File: config.mk
export PLATFORM = ihp-sg13g2
export DESIGN_NAME = bsg_downstream_in
export DESIGN_NICKNAME = d
export VERILOG_FILES = /design/src/rtl/bsg_downstream_pkg.sv /design/src/rtl/bsg_downstream_fifo.sv /design/src/rtl/bsg_downstream_in.sv
export SDC_FILE = /design/constraint.sdc
export NUM_CORES = 1
export LEC_CHECK = 0
export ABC_AREA = 1
export BUFFER_PORTS_ARGS = -buffer_cell sg13g2_buf_4
export CORE_ASPECT_RATIO = 1.25
export CORE_MARGIN = 18
export CORE_UTILIZATION = 50
export DETAILED_ROUTE_END_ITERATION = 16
export PLACE_DENSITY = 0.7
export SLEW_MARGIN = 20
export SYNTH_ARGS = -nofsm -noshare
export SYNTH_HDL_FRONTEND = slang
export SYNTH_SLANG_ARGS = --single-unit
File: constraint.sdc
create_clock -name clk -period 1.2 [get_ports clk]
set_input_delay 0.12 -clock clk [delete_from_list [all_inputs] [get_ports clk]]
set_output_delay 0.12 -clock clk [all_outputs]
set_load 0.05 [all_outputs]
File: src/rtl/bsg_downstream_pkg.sv
// Shared definitions for the downstream link receiver: beat indexing and the
// byte-lane map that places channel bytes into the assembled core word.
package bsg_downstream_pkg;

  localparam int BEATS_PER_WORD = 4;
  localparam int LANE_W         = 8;

  typedef logic [1:0] beat_t;

  // Beat index bit 1 selects the upper half-word, bit 0 the odd byte; ch1 sits two bytes above ch0.
  function automatic logic [2:0] lane_idx(input beat_t beat, input logic ch);
    return {beat[1], ch, beat[0]};
  endfunction

  function automatic logic [8*LANE_W-1:0] lane_place(input beat_t beat,
                                                     input logic [LANE_W-1:0] ch0,
                                                     input logic [LANE_W-1:0] ch1);
    logic [8*LANE_W-1:0] w;
    w = '0;
    w[int'(lane_idx(beat, 1'b0))*LANE_W +: LANE_W] = ch0;
    w[int'(lane_idx(beat, 1'b1))*LANE_W +: LANE_W] = ch1;
    return w;
  endfunction

endpackage

File: src/rtl/bsg_downstream_fifo.sv
// Small word FIFO with wrap-bit pointers; head reads straight from storage and
// is forced to zero while empty. A push while full is accepted only alongside a pop.
module bsg_downstream_fifo #(
  parameter int WIDTH = 64,
  parameter int DEPTH = 4
) (
  input  logic             clk,
  input  logic             rst,
  input  logic             i_push,
  input  logic [WIDTH-1:0] i_data,
  input  logic             i_pop,
  output logic [WIDTH-1:0] o_head,
  output logic             o_full,
  output logic             o_empty
);

  localparam int AW = $clog2(DEPTH);

  logic [AW:0]      r_wptr;
  logic [AW:0]      r_rptr;
  logic [WIDTH-1:0] r_mem [DEPTH];
  logic             w_push;
  logic             w_pop;

  assign o_empty = (r_wptr == r_rptr);
  assign o_full  = (r_wptr[AW] != r_rptr[AW]) && (r_wptr[AW-1:0] == r_rptr[AW-1:0]);
  assign w_pop   = i_pop && !o_empty;
  assign w_push  = i_push && (!o_full || w_pop);
  assign o_head  = o_empty ? '0 : r_mem[r_rptr[AW-1:0]];

  always_ff @(posedge clk) begin
    if (rst) begin
      r_wptr <= '0;
      r_rptr <= '0;
    end else begin
      if (w_push) r_wptr <= r_wptr + (AW+1)'(1);
      if (w_pop)  r_rptr <= r_rptr + (AW+1)'(1);
    end
  end

  always_ff @(posedge clk) begin
    if (w_push) r_mem[r_wptr[AW-1:0]] <= i_data;
  end

endmodule

File: src/rtl/bsg_downstream_in.sv
// Receive endpoint of the off-chip link: collects four two-channel beats into a
// core word, buffers it, and returns credit tokens as the core consumes words.
module bsg_downstream_in
  import bsg_downstream_pkg::*;
#(
  parameter int CH_W        = 8,
  parameter int WORD_W      = 4*2*CH_W,
  parameter int FIFO_DEPTH  = 4,
  parameter int TOKEN_DECIM = 1
) (
  input  logic              clk,
  input  logic              rst,
  input  logic              io_valid_in,
  input  logic [CH_W-1:0]   io_data_in_ch0,
  input  logic [CH_W-1:0]   io_data_in_ch1,
  output logic              io_token_out,
  output logic [WORD_W-1:0] core_data_out,
  output logic              core_valid_out,
  input  logic              core_yumi_in,
  output logic              overflow_out
);

  localparam int TOK_W  = $clog2(TOKEN_DECIM) + 1;
  localparam int PAIR_W = 2*CH_W;
  localparam int ASM_W  = (BEATS_PER_WORD-1)*PAIR_W;

  beat_t                          r_beat;
  logic [ASM_W-1:0]               r_asm;
  logic [BEATS_PER_WORD*PAIR_W-1:0] w_beats;
  logic [WORD_W-1:0]              w_word;
  logic                           w_push;
  logic                           w_pop;
  logic                           w_full;
  logic                           w_empty;
  logic [TOK_W-1:0]               r_tok_cnt;
  logic                           r_tok;
  logic                           r_ovf;

  assign w_push = io_valid_in && (r_beat == beat_t'(BEATS_PER_WORD-1));
  assign w_pop  = core_yumi_in && !w_empty;

  // Beat capture: beats 0-2 shift in from the top so beat 0 ends up lowest.
  always_ff @(posedge clk) begin
    if (rst)              r_beat <= '0;
    else if (io_valid_in) r_beat <= r_beat + beat_t'(1);
  end

  always_ff @(posedge clk) begin
    if (io_valid_in && !w_push)
      r_asm <= {io_data_in_ch1, io_data_in_ch0, r_asm[ASM_W-1:PAIR_W]};
  end

  // Word formation: the final beat comes straight from the pins.
  assign w_beats = {io_data_in_ch1, io_data_in_ch0, r_asm};

  always_comb begin
    w_word = '0;
    for (int b = 0; b < BEATS_PER_WORD; b++) begin
      w_word[int'(lane_idx(beat_t'(b), 1'b0))*CH_W +: CH_W] = w_beats[b*PAIR_W +: CH_W];
      w_word[int'(lane_idx(beat_t'(b), 1'b1))*CH_W +: CH_W] = w_beats[b*PAIR_W+CH_W +: CH_W];
    end
  end

  bsg_downstream_fifo #(
    .WIDTH (WORD_W),
    .DEPTH (FIFO_DEPTH)
  ) u_fifo (
    .clk     (clk),
    .rst     (rst),
    .i_push  (w_push),
    .i_data  (w_word),
    .i_pop   (w_pop),
    .o_head  (core_data_out),
    .o_full  (w_full),
    .o_empty (w_empty)
  );

  // Credit return and sticky overflow.
  always_ff @(posedge clk) begin
    if (rst) begin
      r_tok_cnt <= '0;
      r_tok     <= 1'b0;
      r_ovf     <= 1'b0;
    end else begin
      r_tok <= 1'b0;
      if (w_pop) begin
        if (r_tok_cnt == TOK_W'(TOKEN_DECIM-1)) begin
          r_tok_cnt <= '0;
          r_tok     <= 1'b1;
        end else begin
          r_tok_cnt <= r_tok_cnt + TOK_W'(1);
        end
      end
      if (w_push && w_full && !w_pop) r_ovf <= 1'b1;
    end
  end

  assign core_valid_out = !w_empty;
  assign io_token_out   = r_tok;
  assign overflow_out   = r_ovf;

endmodule
Yosys cells after proc, flatten, opt, wreduce, memory -nomap -nowiden
Memory sizes are Yosys's and may differ from the RTL's. A register that Yosys moved wholly into a read port is not among the register bits.
Cells that the tools add are included.
Widths: inputs -> output; s select.
- input bits: 20
- logic and storage cells: 38
- bits in writable memories: 256
- register bits after elaboration: 59
- memories kept: 1
- output and inout port bits: 67
- memory list (name ; words ; bits a word ; rd ports ; clocked after Yosys merged registers in ; write ports ; line ; RTL):
    u_fifo.r_mem ; 4 ; 64 ; 1 ; 1 ; 1 ; bsg_downstream_fifo.sv:21 ; logic [WIDTH-1:0] r_mem [DEPTH];
- reduce and logical (&&, ||, !) cells: 14
- bitwise operators: 1
- add/sub/neg operators: 4
- equal/unequal tests: 4
- multiplexer cells: 7
- operator list (cell ; count):
    $mux 64 ; 1
    $logic_and 1x1->1 ; 8
    $add 3x1->3 const B ; 2
    $logic_not 1->1 ; 4
    $mux 1 ; 4
    $mux 2 ; 2
    $eq 3x3->1 ; 1
    $add 2x1->2 const B ; 1
    $eq 2x2->1 ; 1
    $eq 2x2->1 const B ; 1
    $reduce_or 2->1 ; 1
    $add 1x1->1 const B ; 1
    $logic_or 1x1->1 ; 1
    $ne 1x1->1 ; 1
    $not 1->1 ; 1

Longest topological paths before layout
Gate-level depths: netlist of the first run.
- word-level depth: 8
- gate-level depth with buffers: 9
- mapped depth without buffers: 8

Cells and area by module
A second synthesis of the first run with hierarchy kept.
- cell total of the unflattened synthesis: 1895
- area total of the unflattened synthesis: 29969.7 µm²
- by module, submodules not included (module ; cells each ; times used ; area each (µm²) ; sequential area each (µm²)):
    bsg_downstream_fifo ; 1685 ; 1 ; 26108.6 ; 12933.0
    bsg_downstream_in ; 210 ; 1 ; 3861.0 ; 2547.4

Least setup slack after synthesis of the first run
OpenSTA, ideal clock, no wires.
- kind: reg2out
- from: register u_fifo.r_wptr[1]
- to: output core_data_out[0]
- slack: -0.079 ns
- data required time: 1.080 ns
- buffers on the path: 3
- data arrival time: 1.159 ns
- stages on the path, launching flop included: 9
- path through: dfrbpq_1 buf_8 xor2_1 nor2_2 nand2_1 buf_2 inv_4 buf_2 nor2_1
- cells in the longest elaborated chain, start to end: 2
- RTL lines (element ; line ; RTL):
    start, declared ; bsg_downstream_fifo.sv:19 ; logic [AW:0] r_wptr;
    start signal, assigned ; bsg_downstream_fifo.sv:36 ; if (w_push) r_wptr <= r_wptr + (AW+1)'(1);
    $eq 3x3->1 ; bsg_downstream_fifo.sv:25 ; assign o_empty = (r_wptr == r_rptr);
    $mux 64 ; bsg_downstream_fifo.sv:29 ; assign o_head = o_empty ? '0 : r_mem[r_rptr[AW-1:0]];
    end, declared ; bsg_downstream_in.sv:17 ; output logic [WORD_W-1:0] core_data_out,
No other way between the ends.

==> run_results.csv, run 1 <==
group,metric,value,unit
floorplanning,io_pins,87,
cts,clkSlewWorstSetupHoldPaths,0.03,ns
status,violations,"negative setup slack",
global_routing,grt_max_degree,9,
floorplanning,die_h,305,µm
cts,cts_max_level,3,
yosys,netlist_area,28800,µm²
critical_path,rrSetupSlack,-0.11,ns
drt,wl_per_cell,24.3,µm
critical_path,cp_slowest_cell,"dfrbpq_2",
drt,drtIter0Drc,653,
timing,clock_skew,0.00501,ns
pwr,powerDensity,682,nW/µm²
cells_and_area,utilization,0.682,
cells_and_area,antenna_cells,0,
yosys,seq_area_frac_synth,0.537,
global_routing,grt_pass1_vias,13500,
placement,place_congestion,0.502,
global_routing,antenna_found_initial,0,
cts,cts_tree,"built",
pwr,p_int,21.8,mW
floorplanning,num_tap_cells,0,
critical_path,r2r-start,"u_fifo.r_rptr[0]$_SDFFE_PP0P_",
cells_and_area,finalNonFillerCells,2399,
timing,worst_slack,-0.196,ns
critical_path,path_max_fanout,7,
placement,numPortBuffers,86,
yosys,yosysTopAreaCellShare,0.537,
cells_and_area,seq_area,15500,µm²
min_path,min_to,"r_beat[0]$_SDFFE_PP0P_",
timing,relSlewSlack,0.911,
global_routing,track_usage,0.0993,
drt,drc_errors,0,
cts,clockBufferDepth,3,
yosys,synth.distinct_cells,27,
timing,final-setup-viol-count,268,
critical_path,crit_type,"reg2out",
min_path,hold_start,"io_valid_in",
cells_and_area,finalInstanceArea,38700,µm²
yosys,ys_top_cells_by_area,"dfrbpq_1 (54%), nand2_1 (11%), nand3_1 (6.3%)",
global_routing,grt_pass1_wl,91.0,mm
cts,cts_buffers,49,
timing,hold_viol,0,
critical_path,cp_cell_sequence,"buf_8 -> buf_16 -> buf_16 -> mux2_1 -> a22oi_1 -> nor2_2 -> buf_8",
critical_path,crit_required,1.08,ns
status,status,"complete, but fails checks",
pwr,vdd_drop_max,19.4,mV
yosys,synth_top_area_cell,"dfrbpq_1",
cells_and_area,nets,2420,
critical_path,worstSetupEndpointType,"output port",
pwr,sw_frac_of_total,0.176,
timing,slew_violations,0,
cells_and_area,num-fill-cells,2678,
timing,max_freq,716,MHz
flow_run,drv_cap,0,
cells_and_area,multi_input_area,11000,µm²
critical_path,reg2regPathDepth,11,
critical_path,startpoint_type,"register",
timing,rsz0062_at_grt,"yes",
critical_path,regToRegEndpoint,"u_fifo.r_mem[2][55]$_DFFE_PP_",
cells_and_area,drive_above_1_share,0.213,
yosys,netlist_instances,1779,
yosys,syn_area_per_cell,16.2,µm²
drt,routed_wl,58.2,mm
timing,min_period,1.40,ns
floorplanning,start_util,0.508,
critical_path,arrival,1.28,ns
drt,drtPass1Iterations,4,
floorplanning,rows,70,
drt,ant_nets,0,
placement,preCtsSetupSlack,-0.219,ns
cts,clkLatencyLatePin,0.31,ns
global_routing,overflow,0,
cts,clkSinkCount,316,
drt,via_per_inst,5.47,
drt,vias,13100,
placement,dp.cells,2301,
floorplanning,die_area,76400,µm²
min_path,holdPathStages,4,
yosys,yosys_register_bits,316,
timing,post-route-period-util,1.16,
yosys,yosysWarnings,1,
pwr,power_frac_comb,0.092,
timing,tightestPinTransition,0.222,ns
timing,fanout_violations,0,
pwr,clkPwrFrac,0.317,
placement,place_hpwl,43.1,mm
pwr,p_seq_frac,0.591,
cells_and_area,area.growth.synth_to_final,34.2,%
cts,clockRootBuffer,"buf_8",
floorplanning,die_w,251,µm
floorplanning,core-area,56800,µm²
pwr,switching_power,4.64,mW
pwr,power.total,26.4,mW
placement,place_area,33400,µm²
critical_path,slowest_delay,0.22,ns
pwr,cellLeakagePower,1450,nW
min_path,hold_path.class,"in2reg",
per-stage QoR:
stage / hold WS (ns) / TNS (ns)
final: 0.0903 / -19.43
after global routing: 0.0691 / -46.41
after CTS: 0.0481 / -14.93
after detailed placement: 0.264 / -5.76
after global placement: 0.260 / -1.83
after floorplan: 0.173 / -4.76
critical path: cells and delay by family (launching register included):
kind / cells / cell delay [ns]
compound gates: 1 / 0.14
buf+inv: 4 / 0.38
flops: 1 / 0.22
mux: 1 / 0.16
simple gates: 1 / 0.08
layer usage:
layer / vias up / routed length (µm) / GRT usage
Metal5: - / 11 / 0
Metal4: 2 / 1490 / 0.000668
Metal3: 238 / 23200 / 0.147
Metal2: 5907 / 33500 / 0.260
Metal1: 6965 / - / -
cells by family (layout without fill, tap and decap cells):
logic type,Yosys count,after routing,synth area share
other,1,316,0.000252
DFF,316,316,0.537
AOI/OAI and AO/OA,262,262,0.0879
xor gates and xnor gates,3,3,0.00151
muxes,48,48,0.0302
buffers and inverters,272,577,0.0940
and+or+nand+nor,877,877,0.249
power by group through the flow:
stage | registers [mW] | logic [mW] | clock network (mW)
finish | 15.6 | 2.43 | 8.38
CTS | 15.6 | 2.31 | 8.44
global placement | 15.7 | 1.92 | 0
floorplan | 15.5 | 1.36 | 0
global route | 15.7 | 2.67 | 8.80
detailed placement | 15.7 | 1.96 | 0
cell type report:
type,instances,area share
multi-input cells,1190,0.283
clock buffers,49,0.0524
inverters,137,0.0198
clock inverters,1,0.000281
repair buffers,390,0.185
flip-flops and latches,316,0.400
tie cells,316,0.0593
cell usage in the layout, fill, tap and decap left out, drive strengths merged:
master / n
nand2: 513
tiehi: 316
a21oi: 86
nand3: 200
xor2: 2
nor2: 94
nor2b: 1
buf: 421
inv: 138
nand2b: 64
dlygate4sd3: 18
mux2: 48
a22oi: 64
o21ai: 112
and3: 2
dfrbpq: 316
nor3: 3
xnor2: 1
state kept, by name (all words and copies together) (netlist names), named ones only:
signal,flops
r_beat,2
u_fifo.r_rptr,3
r_asm,48
overflow_out,1
io_token_out,1
u_fifo.r_mem,256
u_fifo.r_wptr,3
worst max-delay path by stage:
stage / start / endpoint / slack [ns]
floorplan: u_fifo.r_wptr[1]$_SDFFE_PP0P_ / core_data_out[0] / -0.08
global placement: io_valid_in / u_fifo.r_mem[2][37]$_DFFE_PP_ / -0.06
detailed placement: io_valid_in / u_fifo.r_mem[3][36]$_DFFE_PP_ / -0.22
CTS: register / core_data_out[37] / -0.23
global route: register / core_data_out[52] / -0.31
finish: register / core_data_out[58] / -0.20
synthesized netlist by cell type, drive strengths merged:
library cell  number
dfrbpq           316
buf              135
nor3               3
nand2b            64
mux2              48
tiehi              1
xor2               2
xnor2              1
nor2b              1
nand3            200
inv              137
a21oi             86
nand2            513
nor2              94
and3               2
o21ai            112
a22oi             64
what timing repair did:
action,4_1_cts,5_1_grt
pin swaps,33,37
endpoints found under the hold margin,52,0
endpoints found under the setup margin,217,307
hold buffers,18,0
setup buffers,31,9
gates resized for setup,245,100
No activity file was read; power rests on OpenSTA's default activity.
==> inputs of run 2 (changes only) <==
- CORE_MARGIN: 18 -> 22
==> run_results.csv, run 2 (synthesized netlist as in run 1, its figures left out) <==
group,metric,value,unit
placement,numPortBuffers,86,
drt,vias,13900,
floorplanning,die_h,313,µm
floorplanning,num_tap_cells,0,
cells_and_area,largest_reg_flops,256,
timing,fin_hold_ws,0.0785,ns
placement,place_hpwl,44.0,mm
critical_path,cp_slowest_cell,"dfrbpq_2",
pwr,powerDensity,631,nW/µm²
critical_path,path_max_fanout,5,
global_routing,grt_pass1_vias,13600,
cells_and_area,nets,2460,
global_routing,grt_pass1_wl,92.0,mm
timing,min_period,1.44,ns
drt,drtPass1Iterations,5,
cells_and_area,area.growth.synth_to_final,47.1,%
cts,clockRootBuffer,"buf_8",
floorplanning,rows,70,
timing,setup_tns,-20.60,ns
cts,clkSlewWorstSetupHoldPaths,0.03,ns
cells_and_area,drive_above_1_share,0.314,
min_path,hold_path.class,"in2reg",
floorplanning,io_pins,87,
floorplanning,die_area,80900,µm²
placement,place_congestion,0.506,
timing,post-route-period-util,1.20,
timing,fanout_violations,0,
timing,clock_skew,0.0151,ns
timing,worst_slack,-0.241,ns
floorplanning,die_w,259,µm
cts,cts_max_level,3,
drt,drc_errors,0,
timing,tightestPinTransition,0.237,ns
cts,cts_buffers,49,
placement,dp.cells,2314,
drt,drtIter0Drc,871,
global_routing,antenna_found_initial,0,
cells_and_area,layout_commonest_cell,"tiehi",
critical_path,crit_required,1.08,ns
global_routing,track_usage,0.0962,
min_path,holdPathStages,4,
timing,final-setup-viol-count,307,
status,violations,"negative setup slack",
critical_path,slowest_delay,0.25,ns
cts,clockBufferDepth,3,
drt,via_per_inst,5.70,
critical_path,crit_type,"reg2out",
critical_path,cpMostUsedCell,"buf_8",
global_routing,overflow,0,
cts,cts_tree,"built",
drt,wl_per_cell,26.6,µm
status,status,"complete, but fails checks",
timing,relSlewSlack,0.905,
global_routing,grt_max_degree,9,
cells_and_area,finalNonFillerCells,2439,
floorplanning,start_util,0.508,
cells_and_area,antenna_cells,0,
critical_path,cp_cell_sequence,"buf_8 -> buf_8 -> mux2_1 -> a22oi_1 -> nor2_2 -> buf_8",
pwr,cellLeakagePower,1360,nW
critical_path,worstSetupEndpointType,"output port",
cts,clkLatencyLatePin,0.32,ns
cells_and_area,final_cell_mix,"tiehi (316), dfrbpq_1 (313), nand2_2 (281)",
floorplanning,core-area,56800,µm²
timing,max_freq,694,MHz
cells_and_area,utilization,0.747,
drt,routed_wl,64.9,mm
critical_path,startpoint_type,"register",
critical_path,reg2regPathDepth,12,
pwr,vdd_drop_max,36.4,mV
cts,clkSinkCount,316,
timing,rsz0062_at_grt,"yes",
timing,slew_violations,0,
timing,hold_viol,0,
critical_path,arrival,1.32,ns
flow_run,drv_cap,0,
drt,ant_nets,0,
[run 2: cell types whose count changed in the layout (fill, tap and decap cells not counted), moves of 4 or more]
| cell | before | now |
|---|---|---|
| a21oi_1 | 74 | 58 |
| a21oi_2 | 12 | 28 |
| buf_1 | 101 | 89 |
| buf_16 | 78 | 150 |
| buf_2 | 39 | 34 |
| buf_4 | 57 | 38 |
| buf_8 | 146 | 150 |
| nand2_1 | 414 | 232 |
| nand2_2 | 99 | 281 |
| nor2_1 | 25 | 19 |
| nor2_2 | 69 | 75 |
[run 2: area by class of cell]
cell class,count,area (µm²)
fillers,2174,14400
inverters,137,760
clock inverters,1,10.9
multi-input cells,1190,11700
tie cells,316,2290
clock buffers,49,2030
repair buffers,430,10100
flip-flops and latches,316,15500
[run 2: worst paths after layout]
check	from	to	slack, ns
max reg2reg	u_fifo.r_rptr[0]$_SDFFE_PP0P_	u_fifo.r_mem[2][0]$_DFFE_PP_	-0.13
max	register	core_data_out[26]	-0.24
min reg2reg	u_fifo.r_mem[1][42]$_DFFE_PP_	u_fifo.r_mem[1][42]$_DFFE_PP_	0.29
min	io_valid_in	r_beat[0]$_SDFFE_PP0P_	0.08
[run 2: worst max-delay path, delay by kind of cell, from the launching register on]
| kind | cells | cell delay (ns) |
|---|---|---|
| compound gates | 1 | 0.18 |
| buf+inv | 3 | 0.31 |
| flops | 1 | 0.25 |
| mux | 1 | 0.15 |
| simple gates | 1 | 0.10 |
[run 2: repair_timing]
item / 4_1_cts / 5_1_grt
endpoints found under the hold margin: 56 / 0
setup buffers: 30 / 34
endpoints found under the setup margin: 170 / 320
gates resized for setup: 339 / 373
pin swaps: 44 / 114
hold buffers: 18 / 0
[run 2: through the flow]
stage	power (mW)	worst slack, ns	area, µm²
floorplan	16.9	-0.0793	31100
global placement	17.6	-0.0626	33700
detailed placement	17.7	-0.143	33800
CTS	26.4	-0.288	39200
global route	27.5	-0.355	42400
finish	26.8	-0.241	42400
[run 2: where the power goes]
part	switching, mW	total, mW	internal (mW)
Clock	3.09	8.48	5.39
Combinational	1.33	2.65	1.32
Sequential	0.455	15.7	15.2
[run 2: per-layer routing]
metal / global-route usage / vias to the layer above / wire length [µm]
Metal1: - / 7069 / -
Metal2: 0.255 / 6437 / 37600
Metal3: 0.138 / 389 / 24500
Metal4: 0.00400 / 0 / 2760
Metal5: 0 / - / 0
==> inputs of run 3 (changes only) <==
--- a/config.mk
+++ b/config.mk
@@ -12,5 +12,5 @@
 export CORE_UTILIZATION = 50
 export DETAILED_ROUTE_END_ITERATION = 16
-export PLACE_DENSITY = 0.7
+export PLACE_DENSITY = 0.78
 export SLEW_MARGIN = 20
 export SYNTH_ARGS = -nofsm -noshare
==> constraint.sdc (replaced) <==
create_clock -name clk -period 1.2 [get_ports clk]
set_input_delay 0.12 -clock clk [delete_from_list [all_inputs] [get_ports clk]]
set_output_delay 0.12 -clock clk [all_outputs]
set_load 0.01 [all_outputs]
==> run_results.csv, run 3 (synthesized netlist as in run 1, its figures left out) <==
group,metric,value,unit
status,status,"complete, but fails checks",
status,violations,"negative setup slack",
cells_and_area,drive_above_1_share,0.252,
critical_path,reg2regPathDepth,10,
critical_path,crit_cells,6,
cells_and_area,layout_commonest_cell,"nand2_1",
global_routing,grt_max_degree,9,
cells_and_area,antenna_cells,0,
timing,clock_skew,0.0115,ns
global_routing,top_usage_layer,"Metal2",
critical_path,path_max_fanout,5,
critical_path,startpoint_type,"register",
cells_and_area,largest_reg_flops,256,
timing,relSlewSlack,0.898,
pwr,cellLeakagePower,1450,nW
cts,cts_buffers,49,
pwr,switching_power,4.77,mW
floorplanning,rows,70,
timing,max_freq,704,MHz
timing,tightestPinTransition,0.256,ns
critical_path,regToRegEndpoint,"u_fifo.r_mem[3][63]$_DFFE_PP_",
floorplanning,die_w,259,µm
drt,routed_wl,68.4,mm
global_routing,grt_pass1_vias,13300,
timing,slew_violations,0,
pwr,power_frac_comb,0.088,
pwr,p_int,21.7,mW
critical_path,path_buf_inv,3,
cts,clkSinkCount,316,
critical_path,slowest_delay,0.25,ns
cts,cts_tree,"built",
cells_and_area,finalNonFillerCells,2415,
cts,clkLatencyLatePin,0.31,ns
placement,place_congestion,0.502,
global_routing,antenna_found_initial,0,
drt,drtPass1Iterations,5,
drt,wl_metal3,24.4,mm
drt,drtIter0Drc,1149,
placement,dp.cells,2296,
cells_and_area,final_cell_mix,"nand2_1 (323), tiehi (316), dfrbpq_1 (309)",
floorplanning,die_area,80900,µm²
drt,wl_per_cell,28.3,µm
floorplanning,start_util,0.508,
global_routing,use_metal2,0.258,
drt,vias,14400,
placement,place_hpwl,44.1,mm
critical_path,rrSetupSlack,-0.16,ns
timing,hold_viol,0,
cts,cts_max_level,3,
drt,ant_nets,0,
timing,worst_slack,-0.220,ns
critical_path,cp_slowest_cell,"dfrbpq_2",
pwr,powerDensity,660,nW/µm²
critical_path,r2r-start,"u_fifo.r_wptr[0]$_SDFFE_PP0P_",
critical_path,worstSetupEndpointType,"output port",
pwr,sw_frac_of_total,0.180,
critical_path,endpoint,"core_data_out[63]",
critical_path,cp_cell_sequence,"buf_8 -> buf_8 -> mux2_1 -> a22oi_1 -> nor2_2 -> buf_4",
cells_and_area,num-fill-cells,2301,
global_routing,grt_pass1_wl,91.8,mm
global_routing,use_metal3,0.132,
critical_path,crit_type,"reg2out",
global_routing,grt_use_metal4,0.00678,
drt,via_per_inst,5.97,
cells_and_area,nets,2436,
timing,final-setup-viol-count,315,
drt,wl_metal2,37.8,mm
drt,drc_errors,0,
global_routing,track_usage,0.0959,
global_routing,overflow,0,
min_path,hold_path.class,"in2reg",
drt,wl_metal4,6.18,mm
cts,clockBufferDepth,3,
critical_path,cp_top_family,"buffers and inverters",
critical_path,crit_required,1.08,ns
timing,post-route-period-util,1.18,
pwr,p_seq_frac,0.591,
flow_run,drv_cap,0,
cts,clockRootBuffer,"buf_8",
floorplanning,die_h,313,µm
timing,fanout_violations,0,
critical_path,arrival,1.30,ns
placement,numPortBuffers,86,
floorplanning,core-area,56800,µm²
pwr,clkPwrFrac,0.321,
cells_and_area,area.growth.synth_to_final,39.2,%
floorplanning,num_tap_cells,0,
pwr,vdd_drop_max,17.2,mV
floorplanning,io_pins,87,
timing,min_period,1.42,ns
timing,setup_tns,-28.68,ns
timing,rsz0062_at_grt,"yes",
cts,clkSlewWorstSetupHoldPaths,0.03,ns
critical_path,cpMostUsedCell,"buf_8",
## run 3: changes by cell type in the layout (fill, tap and decap cells not counted), moves of 2 or more
cell / before / now
buf_2: 34 / 36
a21oi_2: 28 / 19
nand2_1: 232 / 323
dfrbpq_2: 3 / 7
buf_16: 150 / 126
nor2_1: 19 / 53
dfrbpq_1: 313 / 309
buf_4: 38 / 107
buf_8: 150 / 76
a21oi_1: 58 / 67
buf_1: 89 / 91
nand2_2: 281 / 190
nor2_2: 75 / 41
## run 3: area by class of cell
cell class / instances / area, µm² / area share
Clock buffer: 49 / 2030 / 0.0505
Clock inverter: 1 / 10.9 / 0.000271
Inverter: 137 / 769 / 0.0192
Multi-Input combinational cell: 1190 / 11200 / 0.279
Sequential cell: 316 / 15500 / 0.386
Tie cell: 316 / 2290 / 0.0571
Timing Repair Buffer: 406 / 8330 / 0.208
## run 3: worst min path at each step
stage                     start                         to  slack [ns]  depth (start not counted)
floorplan                   rst  overflow_out$_SDFFE_PP0P_        0.17                          1
global placement            rst  overflow_out$_SDFFE_PP0P_        0.26                          2
detailed placement          rst  overflow_out$_SDFFE_PP0P_        0.27                          2
CTS                 io_valid_in     r_beat[0]$_SDFFE_PP0P_        0.10                          5
global route        io_valid_in     r_beat[0]$_SDFFE_PP0P_        0.11                          5
finish              io_valid_in     r_beat[0]$_SDFFE_PP0P_        0.14                          5
## run 3: metal layers
layer,up-vias,part of all wire
Metal1,7003,-
Metal2,6605,0.55
Metal3,791,0.36
Metal4,10,0.090
Metal5,-,0.0015
## run 3: power by group through the flow
| stage | registers [mW] | clock network [mW] | logic, mW |
|---|---|---|---|
| final | 15.7 | 8.51 | 2.33 |
| after global routing | 15.7 | 8.89 | 2.53 |
| after CTS | 15.6 | 8.45 | 2.03 |
| after detailed placement | 15.7 | 0 | 1.83 |
| after global placement | 15.7 | 0 | 1.78 |
| after floorplan | 15.5 | 0 | 1.26 |
## run 3: repair_timing
action | in CTS | in global routing
hold buffers | 19 | 0
setup buffers | 22 | 33
gates resized for setup | 137 | 363
setup endpoints to repair | 112 | 314
pin swaps | 40 | 83
hold endpoints to repair | 54 | 0
## run 3: per-stage QoR
| stage | cell area (µm²) | total power, mW | hold WS [ns] | setup slack (ns) | utilization |
|---|---|---|---|---|---|
| global route | 40100 | 27.1 | 0.109 | -0.350 | 0.707 |
| finish | 40100 | 26.5 | 0.142 | -0.220 | 0.707 |
| CTS | 36600 | 26.1 | 0.103 | -0.220 | 0.644 |
| global placement | 33100 | 17.5 | 0.264 | 0.000595 | 0.584 |
| floorplan | 31100 | 16.8 | 0.173 | 0.178 | - |
| detailed placement | 33100 | 17.5 | 0.269 | -0.0128 | 0.584 |
## run 3: worst register-to-register path, delay by kind of cell (launching register included)
kind | cells | stage delay (ns)
AOI/OAI and AO/OA | 1 | 0.15
xor gates and xnor gates | 1 | 0.12
DFF | 1 | 0.19
buffers and inverters | 5 | 0.45
and+or+nand+nor | 3 | 0.30
